===== config.mk =====
export PLATFORM = asap7
export DESIGN_NAME = reg_file
export DESIGN_NICKNAME = d
export VERILOG_FILES = /design/src/rtl/reg_file_pkg.sv /design/src/rtl/flag_reg.sv /design/src/rtl/reg_file.sv
export SDC_FILE = /design/constraint.sdc
export NUM_CORES = 1
export LEC_CHECK = 0
export CORE_ASPECT_RATIO = 1.2
export CORE_MARGIN = 1
export CORE_UTILIZATION = 45
export CORNER = WC
export CTS_CLUSTER_DIAMETER = 15
export DETAILED_ROUTE_END_ITERATION = 8
export DONT_BUFFER_PORTS = 1
export SYNTH_ARGS = -nofsm -noshare
export SYNTH_HDL_FRONTEND = slang
export SYNTH_SLANG_ARGS = --single-unit
export TNS_END_PERCENT = 1

===== constraint.sdc =====
# times in ps, capacitances in fF
create_clock -name Clk -period 510 [get_ports Clk]
set_clock_uncertainty 15 [all_clocks]
set_input_delay 102 -clock Clk [delete_from_list [all_inputs] [get_ports Clk]]
set_output_delay 102 -clock Clk [all_outputs]
set_load 1 [all_outputs]

===== src/rtl/reg_file_pkg.sv =====
// Shared definitions for the datapath: ALU mnemonics, register-file geometry
// and the status-flag payload.
package reg_file_pkg;

   localparam int unsigned DATA_W = 8;
   localparam int unsigned ADDR_W = 3;
   localparam int unsigned N_REGS = 2 ** ADDR_W;

   typedef enum logic [2:0] {
      OP_ADD = 3'd0,
      OP_SUB = 3'd1,
      OP_AND = 3'd2,
      OP_OR  = 3'd3,
      OP_XOR = 3'd4,
      OP_SHL = 3'd5,
      OP_SHR = 3'd6,
      OP_MOV = 3'd7
   } op_mne;

   typedef struct packed {
      logic zero;
      logic parity;
      logic odd;
   } flags_t;

endpackage


===== src/rtl/flag_reg.sv =====
// ALU status-flag capture: three flops with a shared enable and sync reset.
module flag_reg
   import reg_file_pkg::*;
(
   input  logic   clk,
   input  logic   reset,
   input  logic   we,
   input  flags_t flags_in,
   output flags_t flags_q
);

   always_ff @(posedge clk) begin
      if (reset) begin
         flags_q <= '0;
      end else if (we) begin
         flags_q <= flags_in;
      end
   end

endmodule


===== src/rtl/reg_file.sv =====
// 2**A x W register file with ALU write-back and load write ports, write-through
// read bypass on both read ports, and registered ALU status flags.
module reg_file
   import reg_file_pkg::*;
#(
   parameter int unsigned W = DATA_W,
   parameter int unsigned A = ADDR_W
) (
   input  logic         Clk,
   input  logic         Reset,
   input  logic [A-1:0] RaddrA,
   input  logic [A-1:0] RaddrB,
   input  logic         WriteEn,
   input  logic [A-1:0] Waddr,
   input  logic [W-1:0] DataIn,
   input  logic         LoadEn,
   input  logic [A-1:0] LoadAddr,
   input  logic [W-1:0] LoadData,
   input  logic         FlagWe,
   input  logic         ZeroIn,
   input  logic         ParityIn,
   input  logic         OddIn,
   output logic [W-1:0] DataOutA,
   output logic [W-1:0] DataOutB,
   output logic         ZeroF,
   output logic         ParityF,
   output logic         OddF
);

   localparam int unsigned DEPTH = 2 ** A;

   logic [W-1:0] regs [DEPTH];
   flags_t       flags_in;
   flags_t       flags_q;

   // Load is written after write-back so it wins on an address collision.
   always_ff @(posedge Clk) begin
      if (Reset) begin
         for (int i = 0; i < int'(DEPTH); i++) begin
            regs[i] <= '0;
         end
      end else begin
         if (WriteEn) begin
            regs[Waddr] <= DataIn;
         end
         if (LoadEn) begin
            regs[LoadAddr] <= LoadData;
         end
      end
   end

   // Same priority as the write path; bypass is off while Reset is high.
   always_comb begin
      DataOutA = regs[RaddrA];
      DataOutB = regs[RaddrB];
      if (!Reset) begin
         if (WriteEn && (Waddr == RaddrA)) DataOutA = DataIn;
         if (LoadEn && (LoadAddr == RaddrA)) DataOutA = LoadData;
         if (WriteEn && (Waddr == RaddrB)) DataOutB = DataIn;
         if (LoadEn && (LoadAddr == RaddrB)) DataOutB = LoadData;
      end
   end

   assign flags_in = '{zero: ZeroIn, parity: ParityIn, odd: OddIn};

   flag_reg u_flag_reg (
      .clk      (Clk),
      .reset    (Reset),
      .we       (FlagWe),
      .flags_in (flags_in),
      .flags_q  (flags_q)
   );

   assign ZeroF   = flags_q.zero;
   assign ParityF = flags_q.parity;
   assign OddF    = flags_q.odd;

endmodule


Word-level counts from Yosys, hierarchy flattened. Memory sizes are Yosys's and may differ from the RTL's. Index checks and enable logic that the tools add are counted.

Bits in writable memories: 64. Logic and storage cells: 34. Memories kept: 1. Bits in registers: 3. Input port bits: 36.

Reduce and logical (&&, ||, !) cells: 6. Equality and inequality tests: 4. Multiplexer cells: 20.

Memory list: regs (depth 8, width 8, read ports 2, clocked after memory_dff 0, write ports 8, line reg_file.sv:32) `logic [W-1:0] regs [DEPTH];`.

Operator list (number): two-way mux 8 bit (8); OR reduction 8 bit (2); equality test 3 bit (4); two-way mux 1 bit (10); two-way mux 3 bit (2); logical AND 1 bit (4).

Logic depth before layout (Yosys ltp). Gate-level depths: netlist (run 1).

Word-level depth: 5. Depth in mapped cells: 7.

Modules after synthesis. From an unflattened synthesis (run 1), not the netlist that was laid out.

Cell total of the unflattened synthesis: 753. Area, all modules: 92.787 um^2.

Modules (own cells, without submodules): reg_file (times used 1, seq. area each 18.662 um^2, cells an instance 738, area each 90.906 um^2); flag_reg (times used 1, seq. area each 0.875 um^2, cells an instance 15, area each 1.881 um^2).

Worst setup path after synthesis (run 1). No wires, ideal clock.

Path kind: input to output. From: in LoadAddr[0]. To: out DataOutB[6]. Stages on the path: 6. Arrival time: 362.6 ps. Required time: 393.0 ps. Slack: 30.4 ps. Cells stage by stage: BUFx6f > XOR2x2 > OR4x1 > AO21x1 > AO32x1 > BUFx3.

Cells in the longest elaborated chain, start to end: 4.

RTL lines: start: declaration (line reg_file.sv:17) `input logic [A-1:0] LoadAddr,`; equality test 3 bit (line reg_file.sv:60) `if (LoadEn && (LoadAddr == RaddrB)) DataOutB = LoadData;`; logical AND 1 bit (line reg_file.sv:60); two-way mux 8 bit (line reg_file.sv:60); two-way mux 8 bit (line reg_file.sv:56) `if (!Reset) begin`; end: declaration (line reg_file.sv:24) `output logic [W-1:0] DataOutB,`.

Every way passes these cells.

==> metrics.md, run 1 <==
| Metric | Value |
|---|---|
| Critical-path maximum fanout | 3 |
| Crit Path Category | flop to primary output |
| I/O pin count | 55 |
| Outcome | finished clean |
| Dpl ws | roughly 37 ps |
| Fin worst setup slack | just over 10 ps |
| Final ANT Viol Nets | 0 |
| Reg2Reg Setup Slack | about 250 ps |
| Type of origin of the critical path | flop |
| Max Fclk | between 2000 and 2500 MHz |
| Slew HR | 46.2% |
| Syn Area/Cell | about 0.12 sq um |
| Commonest non-fill, non-tap cell in the layout | NAND2x1 |
| Fraction of layout cells with a size suffix above 1 | ~37% |
| Core Region | 206 sq um |
| CTS buffer count | 9 |
| Vias/cell | around 9 |
| Chip width | between 15 and 20 um |
| Die Ht | about 18 um |
| Cts repair resizes | 0 |
| Average wire per standard cell | 3.42 um |
| Crit path arrival time | about 380 ps |
| Max-Cap Viols | 0 |
| Hold Vio Cnt, Final | 0 |
| Root Driver | BUFx4 |
| Top cell type by total area after synthesis | DFFHQNx1 |
| Synth Cell Area | 94.2 sq um |
| Final worst-path cycle share | 98.0% |
| VDD IR max | roughly 0.0014 V |
| CTS Buffer Depth | 2 |
| Nets | ~740 |
| Routed wire length | between 2 and 3 mm |
| Final setup violation count | 0 |
| Cell count after synthesis | about 770 |
| Clock Sinks | 67 |
| Die area | 271 sq um |
| Sequential element share of the synthesized area | approximately a fifth |
| Worst Max-Slew Pin Slew | 172 ps |
| Worst EP required | 393 ps |
| Yosys warns | 1 |
| Final total power | roughly 0.0003 W |
| Dpl hpwl | a little under 2 mm |
| CTS HTree Levels | 3 |
| ANT cells | 0 |
| Clk pin slew, worst setup/hold paths | approximately 34 ps |
| Residual DRC count | 0 |
| Setup tns final | 0 ps |
| HP Class | input pin to flop |
| Final-report max-slew violation count | 0 |
| Fillers | about 1.1k |
| Area Overhead vs Synth | -2.94% |
| Synthesized Nets | between 800 and 900 |
| Fin Hold WS | between 15 and 20 ps |
| Routed via count | between 7k and 8k |
| Most frequent cells in the layout | NAND2x1 (86), OA211x2 (83), DFFHQNx1 (67) |
| Drt first-iter violations | between 200 and 300 |
| GR Util All Layers | 12.2% |
| Vias in the first global route | roughly 6.4k |
| Pwr Density | between 3000 and 4000 mW/mm^2 |
| Drt first pass iters | 4 |
| Starting Density | a little under half |
| Total global routing overflow | 0 |
| TritonCTS clock tree | built |
| First-pass GRT wire length | approximately 4 mm |
| Number of buffers inserted by port buffering | 0 |
| Yosys reg bits | 67 |
| CP Capture Type | primary output |
| RSZ-0062 raised after global routing | yes |
| Post-synth top area share | approximately a fifth |
| Latest clock arrival within the worst-skew pair | 93 ps |
| Leak Pwr | 1040 nW |
| Synth unique cells | 34 |
| Routability Congestion | between 0.6 and 0.7 |
| Row count | between 50 and 60 |
| Ranking of synthesized cells by area | DFFHQNx1 (21%), OA211x2 (10%), NAND2x1 (8.0%) |
| Minimum clock period | 500 ps |
| Maximum number of pins on one net before global-route repair | 89 |
==> critical path, cell delays in order, from the launching register on <==
cell and delay [ps]:
DFFHQNx1 108, NAND2x1 23, OA211x2 57, OR3x1 48
AO32x1 54
==> final cells by class <==
cell class / instances / area (sq um) / share of cell area, %
clock inverters: 1 / 0.0729 / 0.0797
flip-flops and latches: 67 / 19.5 / 21.4
clock buffers: 14 / 1.55 / 1.69
repair buffers: 12 / 0.875 / 0.957
inverters: 67 / 2.96 / 3.24
well taps: 116 / 3.38 / 3.70
multi-input cells: 548 / 63.0 / 69.0
==> report_power, final <==
part           internal, W  switching, W
registers         0.000132    0.00000753
clock network    0.0000427     0.0000443
logic            0.0000368     0.0000335
==> through the flow <==
step | utilization, % | cell area, sq um | std cells
after detailed placement | 43.2 | 89.1 | 801
after floorplan | - | 94.2 | 766
after global routing | 44.3 | 91.4 | 825
final | 44.3 | 91.4 | 825
after CTS | 44.1 | 91.0 | 819
after global placement | 43.2 | 89.1 | 801
==> cell usage after synthesis, drive strengths merged <==
cell type	n
AND2	35
AND3	1
AND4	12
AND5	52
AO21	24
AO221	8
AO32	16
AOI21	16
BUF	84
DFFHQN	67
INV	67
NAND2	86
NOR2	18
NOR3	32
OA21	16
OA211	83
OA31	32
OAI21	2
OR2	41
OR3	32
OR4	4
OR5	20
XNOR2	12
XOR2	6
==> logic make-up after synthesis <==
family          share of synthesized area, %
compound gates                          27.1
simple gates                            36.7
flops                                   20.7
buf+inv                                 12.3
xor+xnor                                3.10
==> registers in the layout (all words and copies together) (netlist names) <==
signal / cells
regs: 64
u_flag_reg.flags_q: 3
==> worst paths after layout <==
path                                            from                                  to  cells past startpoint
worst max register to register  regs[6][6]$_DFFE_PP_                regs[6][6]$_DFFE_PP_                      3
worst max-delay path            regs[3][2]$_DFFE_PP_                         DataOutB[2]                      4
worst min-delay path                          FlagWe  u_flag_reg.flags_q[1]$_SDFFE_PP0P_                      1
worst min register to register  regs[4][7]$_DFFE_PP_                regs[4][7]$_DFFE_PP_                      2
==> per-layer routing <==
layer / share of wire [%] / global-route usage (%) / routed length [um]
M4: 12 / 5.01 / 350
M5: 4.2 / 3.83 / 120
M7: 0.46 / 0.538 / 13
M3: 49 / 24.7 / 1390
M6: 0.035 / 0.0232 / 1
M2: 34 / 25.5 / 951
==> what timing repair did <==
item	CTS	global route
hold buffers	3	5
setup endpoints to repair	0	5
setup buffers	0	1
hold endpoints to repair	3	5
(Power assumes the default switching activity.)
==> run 2, diff against run 1 <==
Settings changed: CTS_BUF_LIST from default to BUFx2_ASAP7_75t_R BUFx4_ASAP7_75t_R BUFx8_ASAP7_75t_R.
==> metrics.md, run 2 (synthesized netlist as in run 1, its figures left out) <==
| Metric | Value |
|---|---|
| Number of buffers inserted by port buffering | 0 (unchanged) |
| Most frequent cells in the layout | NAND2x1 (86), OA211x2 (83), DFFHQNx1 (67) |
| RSZ-0062 raised after global routing | yes |
| Minimum clock period | 501 ps (+1.14 ps) |
| Starting Density | 45.6% (unchanged) |
| Clk pin slew, worst setup/hold paths | 35 ps (about the same) |
| Final Core Density | 44.2% (-0.14 points) |
| Crit path arrival time | 384 ps (about the same) |
| Residual DRC count | 0 (unchanged) |
| HP Class | input pin to flop |
| CP max-delay cell | DFFHQNx1 |
| Commonest non-fill, non-tap cell in the layout | NAND2x1 |
| Worst Reg2Reg Path Length in Cells | 3 (unchanged) |
| GR Util All Layers | 12.1% (-0.066 points) |
| CTS HTree Levels | 3 (unchanged) |
| Wl on M2 | 966 um (+1.6%) |
| Core Region | 206 sq um (unchanged) |
| Reg2Reg Setup Slack | 254 ps (about the same) |
| Clock Sinks | 67 (unchanged) |
| Latest clock arrival within the worst-skew pair | 93 ps (about the same) |
| Biggest regs | regs (64), u_flag_reg.flags_q (3) |
| Chip width | 15.2 um (unchanged) |
| Area Overhead vs Synth | -3.25% |
| Root Driver | BUFx4 |
| Die Ht | 17.8 um (unchanged) |
| Hold Vio Cnt, Final | 0 (unchanged) |
| Vias in the first global route | 6348 (-0.047%) |
| Top delay family on crit path | compound AO/OA/AOI/OAI gates |
| FF-to-FF End | regs[6][6]$_DFFE_PP_ |
| Max Fclk | 2000 MHz (-0.23%) |
| Critical-path maximum fanout | 3 (unchanged) |
| Max reg flops | 64 (unchanged) |
| Worst EP required | 393 ps (about the same) |
| Routability Congestion | 0.632 (unchanged) |
| Worst-path cell chain | NAND2x1 > OA211x2 > OR3x1 > AO32x1 |
| Cts repair resizes | 0 (unchanged) |
| Type of origin of the critical path | flop |
| Outcome | finished clean |
| Final ANT Viol Nets | 0 (unchanged) |
| Critical path buffer and inverter count | 0 (unchanged) |
| TritonCTS clock tree | built |
| Average wire per standard cell | 3.44 um (+0.35%) |
| Worst Hold End | u_flag_reg.flags_q[2]$_SDFFE_PP0P_ |
| M3 wire length | 1.39 mm (+0.22%) |
| Hold depth | 1 (unchanged) |
| CTS buffer count | 9 (unchanged) |
| Final-report max-slew violation count | 0 (unchanged) |
| Drt first-iter violations | 317 (+6.7%) |
| Total global routing overflow | 0 (unchanged) |
| Crit Path Category | flop to primary output |
| Worst reg2reg startpoint | regs[6][6]$_DFFE_PP_ |
| First-pass GRT wire length | 3.92 mm (-0.41%) |
| Drt first pass iters | 4 (unchanged) |
| Largest register by flop count | regs |
| Routed via count | 7710 (+2.0%) |
| Routed wire length | 2.84 mm (+0.35%) |
| ANT cells | 0 (unchanged) |
| Nets | 741 (unchanged) |
| CP Capture Type | primary output |
| Leak Pwr | 1030 nW (-0.68%) |
| Pwr Density | 3150 mW/mm^2 (-3.4%) |
| Fillers | 1059 (+0.57%) |
| Fin Hold WS | 15.6 ps (+0.0484 ps) |
| Final setup violation count | 0 (unchanged) |
| M4 WL | 340 um (-2.9%) |
| Final total power | 0.000287 W (-3.7%) |
| Row count | 58 (unchanged) |
| I/O pin count | 55 (unchanged) |
| Vias/cell | 9.35 (+2.0%) |
| Slew HR | 45.4% (-0.81 points) |
| Worst path max stage delay | 109 ps (about the same) |
| Die area | 271 sq um (unchanged) |
| Fraction of layout cells with a size suffix above 1 | 37.0% (unchanged) |
| Dpl hpwl | 1.96 mm (unchanged) |
| Maximum number of pins on one net before global-route repair | 89 (unchanged) |
| Max-Cap Viols | 0 (unchanged) |
| Worst Max-Slew Pin Slew | 175 ps (+2.59 ps) |
| Hold Crit Start | FlagWe |
| CTS Buffer Depth | 2 (unchanged) |
| Final worst-path cycle share | 98.2% (+0.22 points) |
| VDD IR max | 0.00139 V (+0.66%) |
[run 2: area by class of cell]
cell class	count	area (sq um)	share of cell area, %
multi-input combinational	548	63.0	69.2
sequential	67	19.5	21.4
tap	116	3.38	3.71
inverter	67	2.96	3.25
clock buffer	12	1.14	1.25
timing repair buffer	12	0.875	0.960
clock inverter	3	0.190	0.208
[run 2: timing repair]
item                                    4_1_cts  5_1_grt
hold endpoints to repair                      0        8
setup buffers                                 0        1
hold buffers                                  0        8
endpoints found under the setup margin        0        5
[run 2: worst max-delay path by stage]
stage | startpoint | depth (start not counted) | endpoint
floorplan | LoadAddr[0] | 6 | DataOutB[6]
global placement | Reset | 4 | regs[5][0]$_DFFE_PP_
detailed placement | Reset | 4 | regs[5][0]$_DFFE_PP_
CTS | regs[3][2]$_DFFE_PP_ | 4 | DataOutB[2]
global route | regs[3][2]$_DFFE_PP_ | 4 | DataOutB[2]
finish | regs[2][5]$_DFFE_PP_ | 4 | DataOutA[5]
[run 2: report_power, final]
group | switching, W | leakage, nW | internal [W]
Combinational | 0.0000337 | 836 | 0.0000368
Clock | 0.0000451 | 20.2 | 0.0000307
Sequential | 0.00000757 | 178 | 0.000132
[run 2: routing by layer]
layer | track usage [%] | share of wire [%]
M3 | 24.6 | 49
M6 | 0.0232 | 0
M2 | 25.5 | 34
M5 | 3.98 | 4.4
M7 | 0.538 | 0.46
M4 | 4.63 | 12
[run 2: through the flow]
stage,TNS (ps),cells,setup WS (ps),area (sq um)
finish,0,825,9.17,91.1
global placement,0,801,44.3,89.1
detailed placement,0,801,36.6,89.1
global route,-0.665,825,-0.665,91.1
CTS,0,816,9.05,90.5
floorplan,0,766,30.4,94.2
